The PDK used here is ASAP7 with modified .lib files: the timing, capacitance and power values were changed, while the .lef, .gds and wire RC files are unchanged. All results below are for the modified .lib, and differ from what the original PDK gives.

`src/rtl/ram_bus_bridge.sv`:
```
// Valid/ready byte-addressed bus front end for a 1-cycle synchronous word RAM, with
// read-modify-write for partial stores. Optional macro RAM_BRIDGE_STATS_EN adds response counters.
//
// state   | meaning
// IDLE    | ready for a request
// RD_WAIT | RAM samples the word address
// RD_CAP  | ram_dout valid: capture read data or build the merged write word
// WR      | RAM commits the write on this edge
// RESP    | response held until the consumer takes it
module ram_bus_bridge #(
   parameter int          MEM_SIZE_WORDS = 4096,
   parameter logic [31:0] BASE_ADDR      = 32'h0,
   parameter int          ADDR_W         = $clog2(MEM_SIZE_WORDS)
) (
   input  logic              clk,
   input  logic              rst,
   input  logic              req_valid,
   output logic              req_ready,
   input  logic [31:0]       req_addr,
   input  logic              req_we,
   input  logic [3:0]        req_be,
   input  logic [31:0]       req_wdata,
   output logic              rsp_valid,
   input  logic              rsp_ready,
   output logic [31:0]       rsp_rdata,
   output logic              rsp_err,
   output logic              ram_we,
   output logic [ADDR_W-1:0] ram_addr,
   output logic [31:0]       ram_din,
   input  logic [31:0]       ram_dout
`ifdef RAM_BRIDGE_STATS_EN
   ,
   output logic [15:0]       stat_rd_cnt,
   output logic [15:0]       stat_wr_cnt,
   output logic [15:0]       stat_err_cnt
`endif
);

   typedef enum logic [2:0] {IDLE, RD_WAIT, RD_CAP, WR, RESP} state_t;

   localparam logic [32:0] MEM_BYTES = 33'(4 * MEM_SIZE_WORDS);

   state_t              state_q, state_d;
   logic                ram_we_q, ram_we_d;
   logic [ADDR_W-1:0]   ram_addr_q, ram_addr_d;
   logic [31:0]         ram_din_q, ram_din_d;
   logic [31:0]         rsp_rdata_q, rsp_rdata_d;
   logic                rsp_err_q, rsp_err_d;
   logic                we_q, we_d;
   logic [3:0]          be_q, be_d;
   logic [31:0]         wdata_q, wdata_d;

   logic [31:0]         off;
   logic                acc_err;
   logic [31:0]         merged;

   assign req_ready = (state_q == IDLE) && !rst;
   assign rsp_valid = (state_q == RESP);
   assign rsp_rdata = rsp_rdata_q;
   assign rsp_err   = rsp_err_q;
   assign ram_we    = ram_we_q;
   assign ram_addr  = ram_addr_q;
   assign ram_din   = ram_din_q;

   // Offset wraps at 32 bits; the explicit below-base test catches the wrapped case.
   assign off     = req_addr - BASE_ADDR;
   assign acc_err = (req_addr < BASE_ADDR) || ({1'b0, off} >= MEM_BYTES) || (off[1:0] != 2'b00);

   always_comb begin
      merged = ram_dout;
      for (int i = 0; i < 4; i++) begin
         if (be_q[i]) merged[8*i +: 8] = wdata_q[8*i +: 8];
      end
   end

   always_comb begin
      state_d     = state_q;
      ram_we_d    = ram_we_q;
      ram_addr_d  = ram_addr_q;
      ram_din_d   = ram_din_q;
      rsp_rdata_d = rsp_rdata_q;
      rsp_err_d   = rsp_err_q;
      we_d        = we_q;
      be_d        = be_q;
      wdata_d     = wdata_q;
      case (state_q)
         IDLE: begin
            if (req_valid) begin
               we_d    = req_we;
               be_d    = req_be;
               wdata_d = req_wdata;
               if (acc_err) begin
                  rsp_err_d = 1'b1;
                  state_d   = RESP;
               end else if (req_we && (req_be == 4'h0)) begin
                  state_d = RESP;
               end else if (req_we && (req_be == 4'hF)) begin
                  ram_addr_d = off[ADDR_W+1:2];
                  ram_din_d  = req_wdata;
                  ram_we_d   = 1'b1;
                  state_d    = WR;
               end else begin
                  ram_addr_d = off[ADDR_W+1:2];
                  ram_we_d   = 1'b0;
                  state_d    = RD_WAIT;
               end
            end
         end
         RD_WAIT: state_d = RD_CAP;
         RD_CAP: begin
            if (we_q) begin
               ram_din_d = merged;
               ram_we_d  = 1'b1;
               state_d   = WR;
            end else begin
               rsp_rdata_d = ram_dout;
               state_d     = RESP;
            end
         end
         WR: begin
            ram_we_d = 1'b0;
            state_d  = RESP;
         end
         RESP: begin
            if (rsp_ready) begin
               rsp_rdata_d = 32'h0;
               rsp_err_d   = 1'b0;
               state_d     = IDLE;
            end
         end
         default: state_d = IDLE;
      endcase
   end

   always_ff @(posedge clk or posedge rst) begin
      if (rst) begin
         state_q     <= IDLE;
         ram_we_q    <= 1'b0;
         ram_addr_q  <= '0;
         ram_din_q   <= 32'h0;
         rsp_rdata_q <= 32'h0;
         rsp_err_q   <= 1'b0;
         we_q        <= 1'b0;
         be_q        <= 4'h0;
         wdata_q     <= 32'h0;
      end else begin
         state_q     <= state_d;
         ram_we_q    <= ram_we_d;
         ram_addr_q  <= ram_addr_d;
         ram_din_q   <= ram_din_d;
         rsp_rdata_q <= rsp_rdata_d;
         rsp_err_q   <= rsp_err_d;
         we_q        <= we_d;
         be_q        <= be_d;
         wdata_q     <= wdata_d;
      end
   end

`ifdef RAM_BRIDGE_STATS_EN
   logic [15:0] stat_rd_q, stat_wr_q, stat_err_q;
   logic        rsp_hs;

   assign rsp_hs       = (state_q == RESP) && rsp_ready;
   assign stat_rd_cnt  = stat_rd_q;
   assign stat_wr_cnt  = stat_wr_q;
   assign stat_err_cnt = stat_err_q;

   // Counters saturate rather than wrap.
   always_ff @(posedge clk or posedge rst) begin
      if (rst) begin
         stat_rd_q  <= 16'h0;
         stat_wr_q  <= 16'h0;
         stat_err_q <= 16'h0;
      end else if (rsp_hs) begin
         if (rsp_err_q) begin
            if (stat_err_q != 16'hFFFF) stat_err_q <= stat_err_q + 16'd1;
         end else if (we_q) begin
            if (stat_wr_q != 16'hFFFF) stat_wr_q <= stat_wr_q + 16'd1;
         end else begin
            if (stat_rd_q != 16'hFFFF) stat_rd_q <= stat_rd_q + 16'd1;
         end
      end
   end
`endif

endmodule

```
`config.mk`:
```
export PLATFORM = asap7
export DESIGN_NAME = ram_bus_bridge
export DESIGN_NICKNAME = d
export VERILOG_FILES = /design/src/rtl/ram_bus_bridge.sv
export SDC_FILE = /design/constraint.sdc
export NUM_CORES = 1
export LEC_CHECK = 0
export ABC_AREA = 1
export BUFFER_PORTS_ARGS = -buffer_cell BUFx2_ASAP7_75t_R
export CAP_MARGIN = 0
export CORE_MARGIN = 1
export CORE_UTILIZATION = 45
export CORNER = TC
export CTS_CLUSTER_DIAMETER = 40
export CTS_CLUSTER_SIZE = 24
export DETAILED_ROUTE_END_ITERATION = 6
export PLACE_DENSITY = 0.68
export SLEW_MARGIN = 20
export SYNTH_ARGS = -nofsm -noshare
export SYNTH_HDL_FRONTEND = slang
export SYNTH_SLANG_ARGS = --single-unit
export TC_NLDM_LIB_FILES = /design/modified/asap7sc7p5t_AO_RVT_TT_nldm_211120.lib /design/modified/asap7sc7p5t_INVBUF_RVT_TT_nldm_220122.lib /design/modified/asap7sc7p5t_OA_RVT_TT_nldm_211120.lib /design/modified/asap7sc7p5t_SIMPLE_RVT_TT_nldm_211120.lib /design/modified/asap7sc7p5t_SEQ_RVT_TT_nldm_220123.lib
```
`constraint.sdc`:
```
# times in ps, capacitances in fF
create_clock -name clk -period 340 [get_ports clk]
set_clock_uncertainty 5 [all_clocks]
set_input_delay 17 -clock clk [delete_from_list [all_inputs] [get_ports clk]]
set_output_delay 17 -clock clk [all_outputs]
set_load 2 [all_outputs]
```
`asap7_excerpts/config.mk`:
```
# Excerpt of asap7/config.mk
# A value set with ?= is a default, which the design's own settings replace.
export DONT_USE_CELLS          = *x1p*_ASAP7* *xp*_ASAP7*
export DONT_USE_CELLS          += SDF* ICG*
export MIN_ROUTING_LAYER       ?= M2
export MIN_CLK_ROUTING_LAYER   ?= M4
export MAX_ROUTING_LAYER       ?= M7
```
`asap7_excerpts/tech.lef`:
```
# Excerpt of asap7/lef/asap7_tech_1x_201209.lef
LAYER M2
  TYPE ROUTING ;
  DIRECTION HORIZONTAL ;
  WIDTH 0.018 ;
  PITCH 0.045 0.036 ;
END M2
LAYER M3
  TYPE ROUTING ;
  DIRECTION VERTICAL ;
  PITCH 0.036 ;
  WIDTH 0.018 ;
END M3
LAYER M4
  TYPE ROUTING ;
  DIRECTION HORIZONTAL ;
  PITCH 0.048 ;
  WIDTH 0.024 ;
END M4
LAYER M5
  TYPE ROUTING ;
  DIRECTION VERTICAL ;
  PITCH 0.048 ;
  WIDTH 0.024 ;
END M5
LAYER M6
  TYPE ROUTING ;
  DIRECTION HORIZONTAL ;
  PITCH 0.064 ;
  WIDTH 0.032 ;
END M6
LAYER M7
  TYPE ROUTING ;
  DIRECTION VERTICAL ;
  PITCH 0.064 ;
  WIDTH 0.032 ;
  TYPE ROUTING ;
  DIRECTION VERTICAL ;
END M7
# Excerpt of asap7/lef/asap7sc7p5t_28_R_1x_220121a.lef
SITE asap7sc7p5t
  CLASS CORE ;
  SIZE 0.054 BY 0.270 ;
END asap7sc7p5t
```
`asap7_excerpts/setRC.tcl`:
```
# Excerpt of asap7/setRC.tcl
# Resistance in kohm and capacitance in fF, per um of wire. Final timing uses extracted values instead.
set_layer_rc -layer M2 -resistance 4.62311E-02 -capacitance 1.84542E-01
set_layer_rc -layer M3 -resistance 3.63251E-02 -capacitance 1.53955E-01
set_layer_rc -layer M4 -resistance 2.03083E-02 -capacitance 1.89434E-01
set_layer_rc -layer M5 -resistance 1.93005E-02 -capacitance 1.71593E-01
set_layer_rc -layer M6 -resistance 1.18619E-02 -capacitance 1.76146E-01
set_layer_rc -layer M7 -resistance 1.25311E-02 -capacitance 1.47030E-01
set_wire_rc -signal -resistance 3.23151E-02 -capacitance 1.73323E-01
set_wire_rc -clock -resistance 5.13971E-02 -capacitance 1.44549E-01
```
`asap7_excerpts/modified/cells.lib`:
```
/* Modified .lib (not the original ASAP7 values) */
/* An excerpt, not the whole library; the values are the modified ones that the flow read. It holds,
   for a selection of cell families, the type with the most instances after synthesis of run 1. It
   also covers part of the worst setup path after synthesis of run 1. Delay tables are given for
   some arcs of that path, cut to the rows and columns near its slews and loads. Where several
   tables fit an arc's edges, the slowest sets its delay; tables that set no delay on this path are
   left out. The other tables are samples, cut to their first index points. All files have the units
   and conditions of the first. Everything else is left out. */
/* /design/modified/asap7sc7p5t_AO_RVT_TT_nldm_211120.lib (modified) */
library (asap7sc7p5t_AO_RVT_TT_nldm_211120) {
  delay_model : table_lookup;
  capacitive_load_unit (1,ff);
  leakage_power_unit : "1pW";
  time_unit : "1ps";
  voltage_unit : "1V";
  input_threshold_pct_fall : 50;
  input_threshold_pct_rise : 50;
  nom_voltage : 0.7;
  output_threshold_pct_fall : 50;
  output_threshold_pct_rise : 50;
  slew_lower_threshold_pct_fall : 10;
  slew_lower_threshold_pct_rise : 10;
  slew_upper_threshold_pct_fall : 90;
  slew_upper_threshold_pct_rise : 90;
  lu_table_template (delay_template_7x7_x1) {
    variable_1 : input_net_transition;
    variable_2 : total_output_net_capacitance;
  }
  cell (AO21x1_ASAP7_75t_R) {
    area : 0.08748;
    leakage_power () {
      value : 152.88;
    }
    pin (Y) {
      direction : output;
      function : "(A1 * A2) + (B)";
      max_capacitance : 46.08;
      timing () {
        related_pin : "A1";
        timing_sense : positive_unate;
        timing_type : combinational;
        cell_rise (delay_template_7x7_x1) {
          index_1 ("5, 10, 20");
          index_2 ("0.72, 1.44");
          values ( \
            "15.9871, 19.1249", \
            "17.0494, 20.1857", \
            "19.0007, 22.1403" \
          );
        }
      }
    }
    pin (A1) {
      direction : input;
      capacitance : 0.500422;
    }
    pin (A2) {
      direction : input;
      capacitance : 0.513018;
    }
    pin (B) {
      direction : input;
      capacitance : 0.513663;
    }
  }
}
/* /design/modified/asap7sc7p5t_INVBUF_RVT_TT_nldm_220122.lib (modified) */
library (asap7sc7p5t_INVBUF_RVT_TT_nldm_211120) {
  lu_table_template (delay_template_7x7_x1) {
    variable_1 : input_net_transition;
    variable_2 : total_output_net_capacitance;
  }
  cell (BUFx2_ASAP7_75t_R) {
    area : 0.0729;
    leakage_power () {
      value : 240.11;
    }
    pin (Y) {
      direction : output;
      function : "A";
      max_capacitance : 92.16;
      timing () {
        related_pin : "A";
        timing_sense : positive_unate;
        timing_type : combinational;
        cell_rise (delay_template_7x7_x1) {
          index_1 ("5, 10, 20");
          index_2 ("1.44, 2.88, 5.76, 11.52");
          values ( \
            "11.826, 14.1413, 18.3136, 26.3014", \
            "13.0674, 15.3341, 19.5828, 27.523", \
            "15.3233, 17.6053, 21.7592, 29.6975" \
          );
        }
      }
    }
    pin (A) {
      direction : input;
      capacitance : 0.454137;
    }
  }
  cell (INVx1_ASAP7_75t_R) {
    area : 0.04374;
    leakage_power () {
      value : 50.6472;
    }
    pin (Y) {
      direction : output;
      function : "!A";
      max_capacitance : 46.08;
      timing () {
        related_pin : "A";
        timing_sense : negative_unate;
        timing_type : combinational;
        cell_fall (delay_template_7x7_x1) {
          index_1 ("20, 40");
          index_2 ("0.72, 1.44, 2.88");
          values ( \
            "7.07427, 9.36201, 12.8812", \
            "9.2883, 12.4758, 17.2082" \
          );
        }
      }
    }
    pin (A) {
      direction : input;
      capacitance : 0.570334;
    }
  }
  cell (INVx2_ASAP7_75t_R) {
    area : 0.05832;
    pin (Y) {
      direction : output;
      function : "!A";
      max_capacitance : 92.16;
      timing () {
        related_pin : "A";
        timing_sense : negative_unate;
        timing_type : combinational;
        cell_rise (delay_template_7x7_x1) {
          index_1 ("10, 20");
          index_2 ("2.88, 5.76, 11.52");
          values ( \
            "7.83118, 11.8586, 19.8603", \
            "10.3734, 14.5463, 22.479" \
          );
        }
      }
    }
    pin (A) {
      direction : input;
      capacitance : 1.09739;
    }
  }
}
/* /design/modified/asap7sc7p5t_OA_RVT_TT_nldm_211120.lib (modified) */
library (asap7sc7p5t_OA_RVT_TT_nldm_211120) {
  lu_table_template (delay_template_7x7_x1) {
    variable_1 : input_net_transition;
    variable_2 : total_output_net_capacitance;
  }
  power_lut_template (power_template_7x7_x1) {
    variable_1 : input_transition_time;
    variable_2 : total_output_net_capacitance;
  }
  cell (OAI21x1_ASAP7_75t_R) {
    area : 0.11664;
    leakage_power () {
      value : 229.739;
    }
    pin (Y) {
      direction : output;
      function : "(!A1 * !A2) + (!B)";
      max_capacitance : 46.08;
      timing () {
        related_pin : "B";
        timing_sense : negative_unate;
        timing_type : combinational;
        when : "(!A1 * A2)";
        cell_rise (delay_template_7x7_x1) {
          index_1 ("5, 10, 20");
          index_2 ("0.72, 1.44");
          values ( \
            "3.58905, 4.5028", \
            "4.63754, 5.62748", \
            "6.13684, 7.48867" \
          );
        }
      }
      internal_power () {
        related_pin : "B";
        when : "(!A1 * A2)";
        rise_power (power_template_7x7_x1) {
          index_1 ("5, 10, 20");
          index_2 ("0.72, 1.44, 2.88");
          values ( \
            "0.275413, 0.278371, 0.283124", \
            "0.267391, 0.272748, 0.274695", \
            "0.263904, 0.26547, 0.271646" \
          );
        }
      }
    }
    pin (A1) {
      direction : input;
      capacitance : 0.956664;
    }
    pin (A2) {
      direction : input;
      capacitance : 0.819147;
    }
    pin (B) {
      direction : input;
      capacitance : 1.07559;
    }
  }
}
/* /design/modified/asap7sc7p5t_SIMPLE_RVT_TT_nldm_211120.lib (modified) */
library (asap7sc7p5t_SIMPLE_RVT_TT_nldm_211120) {
  lu_table_template (delay_template_7x7_x1) {
    variable_1 : input_net_transition;
    variable_2 : total_output_net_capacitance;
  }
  power_lut_template (power_template_7x7_x1) {
    variable_1 : input_transition_time;
    variable_2 : total_output_net_capacitance;
  }
  cell (NAND2x1_ASAP7_75t_R) {
    area : 0.08748;
    leakage_power () {
      value : 140.503;
    }
    pin (Y) {
      direction : output;
      function : "(!A) + (!B)";
      max_capacitance : 46.08;
      timing () {
        related_pin : "A";
        timing_sense : negative_unate;
        timing_type : combinational;
        cell_rise (delay_template_7x7_x1) {
          index_1 ("5, 10, 20");
          index_2 ("0.72, 1.44");
          values ( \
            "10.1696, 13.0745", \
            "11.8506, 14.8509", \
            "15.4357, 18.3794" \
          );
        }
      }
      internal_power () {
        related_pin : "B";
        rise_power (power_template_7x7_x1) {
          index_1 ("5, 10");
          index_2 ("0.72, 1.44, 2.88");
          values ( \
            "0.211346, 0.219753, 0.226562", \
            "0.203031, 0.209618, 0.217237" \
          );
        }
      }
    }
    pin (A) {
      direction : input;
      capacitance : 0.81195;
    }
    pin (B) {
      direction : input;
      capacitance : 0.812071;
    }
  }
  cell (NOR2x1_ASAP7_75t_R) {
    area : 0.08748;
    leakage_power () {
      value : 83.7041;
    }
    pin (Y) {
      direction : output;
      function : "(!A * !B)";
      max_capacitance : 46.08;
      timing () {
        related_pin : "A";
        timing_sense : negative_unate;
        timing_type : combinational;
        cell_rise (delay_template_7x7_x1) {
          index_1 ("5, 10");
          index_2 ("0.72, 1.44, 2.88");
          values ( \
            "10.0658, 13.1087, 19.1032", \
            "11.6966, 14.7635, 20.7891" \
          );
        }
      }
    }
    pin (A) {
      direction : input;
      capacitance : 1.02139;
    }
    pin (B) {
      direction : input;
      capacitance : 1.03752;
    }
  }
  cell (OR3x1_ASAP7_75t_R) {
    area : 0.08748;
    leakage_power () {
      value : 94.835;
    }
    pin (Y) {
      direction : output;
      function : "(A) + (B) + (C)";
      max_capacitance : 46.08;
      timing () {
        related_pin : "C";
        timing_sense : positive_unate;
        timing_type : combinational;
        cell_fall (delay_template_7x7_x1) {
          index_1 ("10, 20");
          index_2 ("0.72, 1.44");
          values ( \
            "20.3518, 22.8696", \
            "21.8137, 24.328" \
          );
        }
      }
    }
    pin (A) {
      direction : input;
      capacitance : 0.485037;
    }
    pin (B) {
      direction : input;
      capacitance : 0.453511;
    }
    pin (C) {
      direction : input;
      capacitance : 0.453745;
    }
  }
  cell (TIEHIx1_ASAP7_75t_R) {
    area : 0.04374;
    leakage_power () {
      value : 1.84135;
    }
    pin (H) {
      direction : output;
      function : "1";
    }
  }
}
/* /design/modified/asap7sc7p5t_SEQ_RVT_TT_nldm_220123.lib (modified) */
library (asap7sc7p5t_SEQ_RVT_TT_nldm_220123) {
  lu_table_template (delay_template_7x7) {
    variable_1 : input_net_transition;
    variable_2 : total_output_net_capacitance;
  }
  power_lut_template (passive_power_template_7x1) {
    variable_1 : input_transition_time;
  }
  cell (DFFASRHQNx1_ASAP7_75t_R) {
    area : 0.37908;
    leakage_power () {
      value : 389.549;
    }
    pin (QN) {
      direction : output;
      function : "IQN";
      max_capacitance : 46.08;
      timing () {
        related_pin : "CLK";
        timing_sense : non_unate;
        timing_type : rising_edge;
        cell_rise (delay_template_7x7) {
          index_1 ("5, 10");
          index_2 ("1.44, 2.88, 5.76");
          values ( \
            "43.4839, 50.0512, 60.9137", \
            "44.8106, 51.3824, 62.2456" \
          );
        }
      }
    }
    pin (CLK) {
      direction : input;
      capacitance : 0.532334;
      internal_power () {
        when : "(!D * !RESETN * !SETN * !QN)";
        rise_power (passive_power_template_7x1) {
          index_1 ("5, 10, 20");
          values ( \
            "0.205601, 0.203363, 0.199606" \
          );
        }
      }
    }
    pin (D) {
      direction : input;
      capacitance : 0.645931;
    }
    pin (RESETN) {
      direction : input;
      capacitance : 0.850758;
    }
    pin (SETN) {
      direction : input;
      capacitance : 1.24137;
    }
    ff (IQN,IQNN) {
      clear : "!SETN";
      clocked_on : "CLK";
      next_state : "!D";
      preset : "!RESETN";
    }
  }
}
```
(results with the modified .lib)
### Use of the excerpt's cells after synthesis of run 1

Instances and area:

| cell | number | total area (um2) |
|---|---|---|
| DFFASRHQNx1 | 118 | 44.731 |
| INVx1 | 110 | 4.811 |
| OAI21x1 | 97 | 11.314 |
| NAND2x1 | 78 | 6.823 |
| NOR2x1 | 39 | 3.412 |
| AO21x1 | 33 | 2.887 |
| BUFx2 | 27 | 1.968 |
| OR3x1 | 9 | 0.787 |
| INVx2 | 6 | 0.350 |
| TIEHIx1 | 1 | 0.044 |
| other types (14) | 133 | 15.396 |
| total | 651 | 92.525 |

### Worst setup path after synthesis of run 1, arc by arc

No wires, ideal clock.

| launch | value |
|---|---|
| kind | flip-flop to flip-flop |
| clock arrival at the launching flip-flop | 0.0 ps |

Arcs:

| cell | pins | edge in and out | input transition (ps) | load capacitance (fF) | arc delay (ps) |
|---|---|---|---|---|---|
| DFFASRHQNx1 | CLK->QN | rise->rise | 0.0 | 2.00 | 44.7 |
| INVx1 | A->Y | rise->fall | 24.1 | 1.36 | 9.7 |
| OR3x1 | C->Y | fall->fall | 10.5 | 0.54 | 19.8 |
| BUFx3 | A->Y | fall->fall | 7.5 | 6.66 | 16.9 |
| INVx2 | A->Y | fall->rise | 13.4 | 3.06 | 9.0 |
| OA31x2 | B1->Y | rise->rise | 11.4 | 0.45 | 16.4 |
| BUFx2 | A->Y | rise->rise | 5.7 | 5.54 | 18.2 |
| BUFx2 | A->Y | rise->rise | 19.3 | 8.33 | 25.1 |
| OAI21x1 | A2->Y | rise->fall | 27.6 | 1.08 | 8.2 |
| OAI21x1 | B->Y | fall->rise | 9.3 | 0.65 | 4.4 |

| at the end point | value |
|---|---|
| arrival time | 172.4 ps |
| required time | 320.5 ps |
| path slack | 148.1 ps |

(results with the modified .lib)
==> results of run 1 <==
-- synthesized netlist by cell type, types with 2 or more instances --
| master | n |
|---|---|
| DFFASRHQNx1_ASAP7_75t_R | 118 |
| INVx1_ASAP7_75t_R | 110 |
| OAI21x1_ASAP7_75t_R | 97 |
| NAND2x1_ASAP7_75t_R | 78 |
| OA21x2_ASAP7_75t_R | 63 |
| NOR2x1_ASAP7_75t_R | 39 |
| AO21x1_ASAP7_75t_R | 33 |
| AO22x2_ASAP7_75t_R | 30 |
| BUFx2_ASAP7_75t_R | 27 |
| BUFx3_ASAP7_75t_R | 11 |
| OR3x1_ASAP7_75t_R | 9 |
| OA211x2_ASAP7_75t_R | 7 |
| INVx2_ASAP7_75t_R | 6 |
| BUFx6f_ASAP7_75t_R | 4 |
| NAND2x2_ASAP7_75t_R | 4 |
| OR4x1_ASAP7_75t_R | 4 |
| AO22x1_ASAP7_75t_R | 2 |
| AOI21x1_ASAP7_75t_R | 2 |
| OR2x2_ASAP7_75t_R | 2 |
-- registers in the layout, summed over array words and instances, names as in the netlist --
signal	flops
ram_we	1
rsp_err	1
ram_din	32
state_q	3
wdata_q	32
be_q	4
we_q	1
rsp_rdata	32
ram_addr	12
-- worst min-delay path by stage --
stage | cells past startpoint | to | from | slack, ps
floorplan | 1 | state_q[2] | rsp_ready | 8
CTS | 2 | rsp_rdata[30] | ram_dout[30] | -20
detailed placement | 2 | state_q[2] | rsp_ready | 24
finish | 3 | ram_addr[3] | rst | -4
global placement | 2 | state_q[2] | rsp_ready | 23
global route | 3 | rsp_err | rst | -2
-- kinds of logic (layout without fill, tap and decap cells) --
logic type / Yosys count / count (layout) / synth area share [%]
AND/OR/NAND/NOR: 136 / 136 / 13.2
AO/OA/AOI/OAI: 236 / 236 / 28.8
flip-flops: 118 / 118 / 48.3
other: 1 / 118 / 0.0473
buffers and inverters: 160 / 583 / 9.60
-- metrics by stage --
| stage | worst slack, ps | power [mW] | hold slack [ps] |
|---|---|---|---|
| 5_1_grt | 70.6 | 2.29 | -2.17 |
| 3_5_place_dp | 86.8 | 1.62 | 23.5 |
| 2_1_floorplan | 61.1 | 1.42 | 8.05 |
| 3_3_place_gp | 90.4 | 1.61 | 23.2 |
| 6_report | 57.0 | 2.20 | -3.55 |
| 4_1_cts | 85.0 | 2.20 | -20.0 |
-- tightest hold or removal path, stage by stage --
cell	delay (ps)
BUFx2_ASAP7_75t_R	10
BUFx2_ASAP7_75t_R	13
INVx3_ASAP7_75t_R	40
-- power groups by stage --
| stage | Sequential (mW) | Clock [mW] | Combinational [mW] |
|---|---|---|---|
| after floorplan | 0.550 | 0 | 0.873 |
| after global placement | 0.591 | 0 | 1.02 |
| after detailed placement | 0.592 | 0 | 1.03 |
| after CTS | 0.588 | 0.456 | 1.16 |
| after global routing | 0.598 | 0.470 | 1.22 |
| final | 0.588 | 0.453 | 1.16 |
-- cell type report --
cell class	count	area, um2	area share (%)
clock buffers	19	3.54	2.65
clock inverters	13	0.962	0.721
inverters	117	5.28	3.95
multi-input cells	372	38.9	29.1
flip-flops and latches	118	44.7	33.5
well taps	104	3.03	2.27
tie cells	118	5.16	3.87
repair buffers	434	31.9	23.9
-- layer usage --
metal | wire length (um) | GRT usage, % | vias up | share of wire [%]
M5 | 85 | 3.03 | 0 | 3.8
M2 | 837 | 23.4 | 4200 | 37
M6 | 0 | 0 | 0 | 0
M4 | 268 | 4.55 | 102 | 12
M1 | - | - | 3033 | -
M7 | 0 | 0 | - | 0
M3 | 1080 | 20.0 | 519 | 47
==> impl_summary.log, run 1 <==
[metrics] wire length of the first global-routing pass: 3.56 mm
[metrics] sequential power share: 26.7%
[metrics] switching component of the power: 0.889 mW
[metrics] HPWL after detailed placement: 1.46 mm
[metrics] antenna-violating nets left: 0
[metrics] r2r endpoint: ram_din[4]
[metrics] largest net degree at the start of global routing: 59
[metrics] part of the total power dissipated in combinational logic: 52.8%
[metrics] I/O pin count: 185
[metrics] maximum count of clock buffers along a single path: 2
[metrics] FILL cells: 1073
[metrics] sort of element at the start of the critical path: register
[metrics] Post-Layout Inst Area: 133 um2
[metrics] total count of hold-check failures in the final report: 10
[metrics] count of cells along the worst register-to-register path: 7
[metrics] time the worst path needs with I/O delays and setup: 283 ps
[metrics] Maximum Capacitance Violations: 0
[metrics] post-detailed-route via-to-cell ratio: 6.06
[metrics] fin crit share: 83.2%
[metrics] clock tree from TritonCTS: built
[metrics] worst rel slew slack: 47.6%
[metrics] most area-hungry cell type in the Yosys netlist: DFFASRHQNx1_ASAP7_75t_R
[metrics] FMAX: 3.53 GHz
[metrics] cts-stage hold buffer count: 212
[metrics] library cell contributing the largest single delay on the critical path: DFFASRHQNx1_ASAP7_75t_R
[metrics] startpoint of the worst-slack reg-to-reg timing path: state_q[2]
[metrics] H-tree depth: 4
[metrics] Inst Count DP: 1022
[metrics] FF+latch count, synth: 118
[metrics] clock buffer count from CTS: 17
[metrics] share of power burned in the clock network: 20.5%
[metrics] clock latency reported for the late side of the worst-skew pair: 52 ps
[metrics] cell family with the largest share of critical-path delay: compound AO/OA/AOI/OAI gates
[metrics] x dimension of the die: 16.3 um
[metrics] proportion of layout cells with a drive suffix above 1: 48.8%
[metrics] launching element of the worst setup path: state_q[2]
[metrics] worst vdd rail ir drop: 0.00676 V
[metrics] drt initial violations: 158
[metrics] switching share of power: 40.3%
[metrics] final worst hold slack: -3.55 ps
[metrics] post-cts sizing count: 0
[metrics] Seq/Total Area, Yosys: 48.3%
[metrics] CTS Root Cell: BUFx4_ASAP7_75t_R
[metrics] Synth Cell Area: 92.5 um2
[metrics] failing checks: hold timing
[metrics] prevailing post-synth register cell: DFFASRHQNx1_ASAP7_75t_R
[metrics] FP Rows: 52
[metrics] I/O Buffers: 184
[metrics] endpoint kind of the worst setup timing path: register
[metrics] class of the tightest hold or removal check: input pin to asynchronous set/reset pin
[metrics] leakage component of the power: 148 nW
[metrics] # nets final: 1283
[metrics] Setup Buffers After CTS: 0
[metrics] commonest cells after routing, fill and taps aside: BUFx2_ASAP7_75t_R (425), DFFASRHQNx1_ASAP7_75t_R (118), TIEHIx1_ASAP7_75t_R (118)
[metrics] number of optimization iterations in the first detailed-route pass: 4
[metrics] final estimated routing congestion in global placement: 0.553
[metrics] die area: 267 um2
[metrics] synthesis-to-finish area growth: 44.2%
[metrics] sum of routed wire length over all layers: 2.27 mm
[metrics] total count of max-transition violations in the final report: 0
[metrics] fraction of synthesis flops using an asynchronous set or reset pin: 100%
[metrics] unrepaired setup endpoints after global routing: false
[metrics] CP Max Fanout: 57
[metrics] clock-pin slew reported for the worst setup and hold paths after clock tree synthesis: 10 ps
[metrics] post-layout util: 66.4%
[metrics] cell depth of the worst setup path: 7
[metrics] data required time of the critical path: 369 ps
[metrics] power per cell area: 16500 nW/um2
[metrics] y dimension of the die: 16.3 um
[metrics] via count of the first global-routing pass: 7282
[metrics] overall via count from detail_route: 7854
[metrics] worst setup path endpoint: ram_din[4]
[metrics] slack of the worst reg-to-reg path: 57 ps
[metrics] portion of synthesized cell area occupied by the leading cell type: 48.3%
[metrics] mean routed wirelength per cell: 1.75 um
[metrics] setup TNS: 0 ps
[metrics] Area contributors post-synth: DFFASRHQNx1_ASAP7_75t_R (48%), OAI21x1_ASAP7_75t_R (12%), NAND2x1_ASAP7_75t_R (7.4%)
[metrics] critical path buffer and inverter count: 3
[metrics] run status: complete, but fails checks
[metrics] Core Area: 201 um2
[metrics] most common cell after layout, fill and taps aside: BUFx2_ASAP7_75t_R
[metrics] endpoints failing setup: 0
[metrics] remaining design rule violation count: 0
[metrics] non-filler cells, final: 1295
[metrics] synthesized instance count: 651
[metrics] number of antenna diodes: 0
[metrics] aggregate global-route resource usage: 10.4%
[metrics] Area after DPL: 111 um2
[metrics] sum of overflow across all layers after global routing: 0
[metrics] signal arrival time at the worst endpoint: 312 ps
[metrics] Synthesis Warnings: 1
[metrics] internal power consumption: 1.32 mW
[metrics] distinct cell type count after synthesis: 24
[metrics] worst-path cell chain: INVx2 > OR3x1 > INVx4 > BUFx3 > OA211x2 > AO21x1 > OAI21x1
[metrics] measured slew at the worst slew-check pin: 168 ps
[metrics] Sinks on Clock Net: 118
[metrics] Avg Cell Area, Syn: 0.142 um2
[metrics] category of the most critical setup path: register to register
[metrics] starting utilization of the core area: 46.1%
[metrics] CP max stage delay: 47 ps
Power figures use the tool's default switching activity.
==> run 2, diff against run 1 <==
- ABC_AREA: 1 -> 0
- PLACE_DENSITY: 0.68 -> 0.69
- clock period: 340 -> 270 ps (I/O delays scaled with it)
(results with the modified .lib)
==> run 2 against run 1 <==
The run now ends clean. Setup slack worse by 53 ps. Sequential power grew 29%. Cell count down 2.9%. Sequential share of layout area increased by 0.61 points. Global-route usage grew 0.35 points. Worst hold slack gained 5.2 ps. Utilization increased by 1.6 points. First-iteration DRC count increased by 9.5%. Flip-flop and latch count unchanged.
==> impl_summary.log, run 2 <==
[metrics] distinct cell type count after synthesis: 32 (+33%)
[metrics] cts-stage hold buffer count: 201 (-5.2%)
[metrics] sum of overflow across all layers after global routing: 0 (unchanged)
[metrics] FP Rows: 51 (-1.9%)
[metrics] FF+latch count, synth: 118 (unchanged)
[metrics] die area: 256 um2 (-4.0%)
[metrics] final worst hold slack: 1.62 ps (+5.18 ps)
[metrics] setup TNS: 0 ps (unchanged)
[metrics] prevailing post-synth register cell: DFFASRHQNx1_ASAP7_75t_R
[metrics] total count of max-transition violations in the final report: 0 (unchanged)
[metrics] worst vdd rail ir drop: 0.00689 V (+2.0%)
[metrics] x dimension of the die: 16.0 um (-2.0%)
[metrics] most frequent cells after synthesis: DFFASRHQNx1_ASAP7_75t_R (118), INVx1_ASAP7_75t_R (86), NAND2x1_ASAP7_75t_R (84)
[metrics] r2r endpoint: ram_din[9]
[metrics] Area after DPL: 108 um2 (-3.3%)
[metrics] number of antenna diodes: 0 (unchanged)
[metrics] pre-CTS worst setup slack: 28.8 ps (-58.1 ps)
[metrics] critical hold path startpoint: req_wdata[1]
[metrics] starting utilization of the core area: 45.9% (-0.17 points)
[metrics] leakage component of the power: 157 nW (+6.2%)
[metrics] Core Area: 193 um2 (-4.1%)
[metrics] slack of the worst reg-to-reg path: 5 ps (-53 ps)
[metrics] endpoint kind of the worst setup timing path: register
[metrics] via count of the first global-routing pass: 7528 (+3.4%)
[metrics] post-detailed-route via-to-cell ratio: 6.26 (+3.2%)
[metrics] # nets final: 1248 (-2.7%)
[metrics] startpoint of the worst-slack reg-to-reg timing path: state_q[0]
[metrics] endpoints failing setup: 0 (unchanged)
[metrics] Setup Buffers After CTS: 0 (unchanged)
[metrics] Pwr Total: 2.51 mW (+14%)
[metrics] measured slew at the worst slew-check pin: 157 ps (-10.8 ps)
[metrics] Sinks on Clock Net: 118 (unchanged)
[metrics] category of the most critical setup path: register to register
[metrics] post-layout util: 68.1% (+1.6 points)
[metrics] Area contributors post-synth: DFFASRHQNx1_ASAP7_75t_R (51%), OA211x2_ASAP7_75t_R (8.8%), NAND2x1_ASAP7_75t_R (8.3%)
[metrics] clock latency reported for the late side of the worst-skew pair: 52 ps (about the same)
[metrics] worst rel slew slack: 51.0% (+3.4 points)
[metrics] mean routed wirelength per cell: 1.83 um (+4.6%)
[metrics] largest net degree at the start of global routing: 75 (+27%)
[metrics] drt initial violations: 173 (+9.5%)
[metrics] CTS Root Cell: BUFx4_ASAP7_75t_R
[metrics] signal arrival time at the worst endpoint: 295 ps (-18 ps)
[metrics] I/O pin count: 185 (unchanged)
[metrics] aggregate global-route resource usage: 10.7% (+0.35 points)
[metrics] count of cells along the worst register-to-register path: 6 (-1)
[metrics] antenna-violating nets left: 0 (unchanged)
[metrics] CP Max Fanout: 46 (-19%)
[metrics] time the worst path needs with I/O delays and setup: 265 ps (-17.5 ps)
[metrics] proportion of layout cells with a drive suffix above 1: 53.9% (+5.2 points)
[metrics] power per cell area: 19200 nW/um2 (+16%)
[metrics] fraction of synthesis flops using an asynchronous set or reset pin: 100% (unchanged)
[metrics] wire length of the first global-routing pass: 3.60 mm (+1.3%)
[metrics] class of the tightest hold or removal check: input pin to register
[metrics] remaining design rule violation count: 0 (unchanged)
[metrics] portion of synthesized cell area occupied by the leading cell type: 50.6% (+2.3 points)
[metrics] most common cell after layout, fill and taps aside: BUFx2_ASAP7_75t_R
[metrics] commonest cells after routing, fill and taps aside: BUFx2_ASAP7_75t_R (444), DFFASRHQNx1_ASAP7_75t_R (118), TIEHIx1_ASAP7_75t_R (118)
[metrics] non-filler cells, final: 1257 (-2.9%)
[metrics] Inst Count DP: 966 (-5.5%)
[metrics] Synth Cell Area: 88.4 um2 (-4.5%)
[metrics] final estimated routing congestion in global placement: 0.572 (+3.5%)
[metrics] post-cts sizing count: 0 (unchanged)
[metrics] clock tree from TritonCTS: built
[metrics] most area-hungry cell type in the Yosys netlist: DFFASRHQNx1_ASAP7_75t_R
[metrics] synthesized instance count: 594 (-8.8%)
[metrics] run status: complete, no violations
[metrics] maximum count of clock buffers along a single path: 2 (unchanged)
[metrics] total count of hold-check failures in the final report: 0 (-10)
[metrics] H-tree depth: 4 (unchanged)
[metrics] hold depth: 5
[metrics] Synthesis Warnings: 1 (unchanged)
[metrics] unrepaired setup endpoints after global routing: false
[metrics] fin crit share: 98.3% (+15 points)
[metrics] sort of element at the start of the critical path: register
[metrics] data required time of the critical path: 299 ps (-70 ps)
[metrics] Avg Cell Area, Syn: 0.149 um2 (+4.7%)
[metrics] synthesis-to-finish area growth: 48.4%
[metrics] Maximum Capacitance Violations: 0 (unchanged)
[metrics] cell with the most instances after synthesis: DFFASRHQNx1_ASAP7_75t_R
[metrics] HPWL after detailed placement: 1.44 mm (-1.1%)
[metrics] FMAX: 3.77 GHz (+6.6%)
[metrics] end point of the worst hold path: ram_din[1]
[metrics] y dimension of the die: 16.0 um (-2.0%)
[metrics] I/O Buffers: 184 (unchanged)
[metrics] number of optimization iterations in the first detailed-route pass: 4 (unchanged)
[metrics] smallest setup slack after layout: 4.53 ps (-52.5 ps)
[metrics] Seq/Total Area, Yosys: 50.6% (+2.3 points)
[metrics] overall via count from detail_route: 7866 (+0.15%)
[metrics] sum of routed wire length over all layers: 2.30 mm (+1.5%)
[metrics] clock-pin slew reported for the worst setup and hold paths after clock tree synthesis: 10 ps (about the same)
[metrics] Post-Layout Inst Area: 131 um2 (-1.8%)
[metrics] clock buffer count from CTS: 17 (unchanged)
run 2: where the power goes:
part	internal [mW]	switching, mW
Sequential	0.599	0.157
Clock	0.347	0.218
Combinational	0.638	0.555
Total	1.58	0.929
run 2: layout make-up:
class	count	area (um2)
fill	988	61.5
sequential	118	44.7
multi-input combinational	344	36.2
timing repair buffer	458	33.8
tie	118	5.16
clock buffer	22	3.81
inverter	86	3.79
tap	102	2.97
clock inverter	9	0.569
run 2: critical path, stage by stage (launching register included):
cell	delay, ps
DFFASRHQNx1_ASAP7_75t_R	66
AND2x4_ASAP7_75t_R	37
AND2x2_ASAP7_75t_R	25
BUFx6f_ASAP7_75t_R	17
OA211x2_ASAP7_75t_R	38
OA211x2_ASAP7_75t_R	19
AOI21x1_ASAP7_75t_R	11
run 2: metal layers:
| layer | global-route usage [%] | up-vias | wire length, um |
|---|---|---|---|
| M4 | 3.43 | 116 | 234 |
| M3 | 22.1 | 540 | 1170 |
| M1 | - | 2970 | - |
| M2 | 22.9 | 4240 | 778 |
| M6 | 0 | 0 | 0 |
| M5 | 3.88 | 0 | 116 |
| M7 | 0 | - | 0 |
run 2: worst max-delay path by stage:
stage	from	end	slack [ps]	cells after the start
3_3_place_gp	state_q[0]	ram_din[9]	34	6
2_1_floorplan	rst	req_ready	42	2
3_5_place_dp	state_q[0]	ram_din[9]	29	6
5_1_grt	state_q[0]	ram_din[9]	7	6
6_report	state_q[0]	ram_din[9]	5	6
4_1_cts	state_q[0]	ram_din[9]	29	6
run 2: logic make-up after synthesis:
| group | count (synthesis) | share of synthesized area, % |
|---|---|---|
| simple gates | 151 | 15.7 |
| compound gates | 193 | 25.3 |
| buf+inv | 131 | 8.32 |
| other cells | 1 | 0.0495 |
| flops | 118 | 50.6 |
==> run 3, diff against run 2 <==
- HOLD_SLACK_MARGIN: not set -> 2.0
(results with the modified .lib)
==> run 3 against run 2 <==
Combinational power about the same. Clock power about the same. Fmax up 4.5%. Largest cell class unchanged. Design area up 0.28%. Critical path type unchanged. Critical endpoint is now wdata_q[16].
==> impl_summary.log, run 3 (synthesized netlist as in run 2, its figures left out) <==
[metrics] run status: complete, no violations
[metrics] data required time of the critical path: 301 ps (+2 ps)
[metrics] FP Rows: 51 (unchanged)
[metrics] smallest setup slack after layout: 16.0 ps (+11.5 ps)
[metrics] remaining design rule violation count: 0 (unchanged)
[metrics] internal power consumption: 1.59 mW (+0.38%)
[metrics] clock latency reported for the late side of the worst-skew pair: 52 ps (about the same)
[metrics] H-tree depth: 4 (unchanged)
[metrics] total count of hold-check failures in the final report: 0 (unchanged)
[metrics] x dimension of the die: 16.0 um (unchanged)
[metrics] unrepaired setup endpoints after global routing: false
[metrics] antenna-violating nets left: 0 (unchanged)
[metrics] clock buffer count from CTS: 17 (unchanged)
[metrics] fin crit share: 94.1% (-4.2 points)
[metrics] Inst Count DP: 966 (unchanged)
[metrics] time the worst path needs with I/O delays and setup: 254 ps (-11.5 ps)
[metrics] setup TNS: 0 ps (unchanged)
[metrics] pre-CTS worst setup slack: 28.8 ps (unchanged)
[metrics] worst rel slew slack: 58.5% (+7.6 points)
[metrics] power per cell area: 19200 nW/um2 (about the same)
[metrics] sum of overflow across all layers after global routing: 0 (unchanged)
[metrics] CTS Root Cell: BUFx4_ASAP7_75t_R
[metrics] commonest cells after routing, fill and taps aside: BUFx2_ASAP7_75t_R (449), DFFASRHQNx1_ASAP7_75t_R (118), TIEHIx1_ASAP7_75t_R (118)
[metrics] switching share of power: 36.9% (-0.082 points)
[metrics] die area: 256 um2 (unchanged)
[metrics] Core Area: 193 um2 (unchanged)
[metrics] final worst hold slack: 3.81 ps (+2.18 ps)
[metrics] aggregate global-route resource usage: 10.6% (-0.097 points)
[metrics] total count of max-transition violations in the final report: 0 (unchanged)
[metrics] I/O pin count: 185 (unchanged)
[metrics] sequential power share: 30.0% (about the same)
[metrics] non-filler cells, final: 1262 (+0.40%)
[metrics] signal arrival time at the worst endpoint: 285 ps (-10 ps)
[metrics] sort of element at the start of the critical path: register
[metrics] overall via count from detail_route: 7838 (-0.36%)
[metrics] library cell contributing the largest single delay on the critical path: DFFASRHQNx1_ASAP7_75t_R
[metrics] via count of the first global-routing pass: 7492 (-0.48%)
[metrics] proportion of layout cells with a drive suffix above 1: 54.1% (+0.20 points)
[metrics] measured slew at the worst slew-check pin: 133 ps (-24.2 ps)
[metrics] class of the tightest hold or removal check: input pin to register
[metrics] largest net degree at the start of global routing: 75 (unchanged)
[metrics] I/O Buffers: 184 (unchanged)
[metrics] Maximum Capacitance Violations: 0 (unchanged)
[metrics] Sinks on Clock Net: 118 (unchanged)
[metrics] worst vdd rail ir drop: 0.00695 V (+0.83%)
[metrics] synthesis-to-finish area growth: 48.8%
[metrics] # nets final: 1253 (+0.40%)
[metrics] Post-Layout Inst Area: 131 um2 (+0.28%)
[metrics] most common cell after layout, fill and taps aside: BUFx2_ASAP7_75t_R
[metrics] mean routed wirelength per cell: 1.81 um (-1.2%)
[metrics] CP Max Fanout: 74 (+61%)
[metrics] number of optimization iterations in the first detailed-route pass: 4 (unchanged)
[metrics] Pwr Total: 2.52 mW (+0.25%)
[metrics] clock-pin slew reported for the worst setup and hold paths after clock tree synthesis: 10 ps (about the same)
[metrics] switching component of the power: 0.930 mW (about the same)
[metrics] starting utilization of the core area: 45.9% (unchanged)
[metrics] Area after DPL: 108 um2 (unchanged)
[metrics] drt initial violations: 163 (-5.8%)
[metrics] sum of routed wire length over all layers: 2.28 mm (-0.83%)
[metrics] post-layout util: 68.3% (+0.19 points)
[metrics] clock tree from TritonCTS: built
[metrics] part of the total power dissipated in combinational logic: 47.6% (about the same)
[metrics] post-detailed-route via-to-cell ratio: 6.21 (-0.75%)
[metrics] cell mode on critical path: NAND2x1_ASAP7_75t_R
[metrics] CP max stage delay: 65 ps (about the same)
[metrics] FMAX: 3.94 GHz (+4.5%)
[metrics] final estimated routing congestion in global placement: 0.572 (unchanged)
[metrics] number of antenna diodes: 0 (unchanged)
[metrics] y dimension of the die: 16.0 um (unchanged)
[metrics] category of the most critical setup path: register to register
[metrics] endpoints failing setup: 0 (unchanged)
[metrics] leakage component of the power: 158 nW (+0.56%)
[metrics] HPWL after detailed placement: 1.44 mm (unchanged)
[metrics] maximum count of clock buffers along a single path: 2 (unchanged)
[metrics] share of power burned in the clock network: 22.4% (about the same)
[metrics] worst-path cell chain: AND3x4 > NAND2x1 > BUFx6f > NAND2x1 > OA21x2 > BUFx2
[metrics] endpoint kind of the worst setup timing path: register
[metrics] wire length of the first global-routing pass: 3.58 mm (-0.78%)
==> run 3: critical path, delay by kind of cell, from the launching register on <==
family | cells | cell delay (ps)
flops | 1 | 65
compound gates | 1 | 15
simple gates | 3 | 86
buf+inv | 2 | 35
==> run 3: worst paths after layout <==
check                         endpoint  slack [ps]   startpoint  cells after the start
setup / recovery           wdata_q[16]          16   state_q[0]                      6
hold / removal              state_q[0]           4    req_valid                      4
setup reg to reg           wdata_q[16]          16   state_q[0]                      6
hold reg to reg            ram_din[15]          40  ram_din[15]                      1
max in group asynchronous   ram_din[0]         188          rst                      7
min in group asynchronous  wdata_q[26]          10          rst                      7
==> run 3: power groups by stage <==
stage | registers (mW) | logic [mW] | clock network [mW]
2_1_floorplan | 0.693 | 0.801 | 0
3_3_place_gp | 0.757 | 0.953 | 0
3_5_place_dp | 0.758 | 0.964 | 0
4_1_cts | 0.754 | 1.15 | 0.568
5_1_grt | 0.767 | 1.26 | 0.587
6_report | 0.756 | 1.20 | 0.566
==> run 3: area by class of cell <==
type	instances	area (um2)
clock buffer	22	3.81
fill	988	61.1
multi-input combinational	344	36.2
tie	118	5.16
sequential	118	44.7
timing repair buffer	463	34.2
tap	102	2.97
clock inverter	9	0.569
inverter	86	3.79
==> run 3: what timing repair did <==
item	in CTS	in global routing
resized for setup	0	0
hold buffers	201	64
hold endpoints to repair	235	50
setup endpoints to repair	0	0
setup buffers	0	0
==> run 3: layer usage <==
metal | vias up | routed length (um) | global-route usage (%)
M1 | 2980 | - | -
M2 | 4253 | 781 | 22.7
M3 | 491 | 1160 | 21.9
M4 | 114 | 227 | 3.43
M5 | 0 | 116 | 3.91
M6 | 0 | 0 | 0
M7 | - | 0 | 0
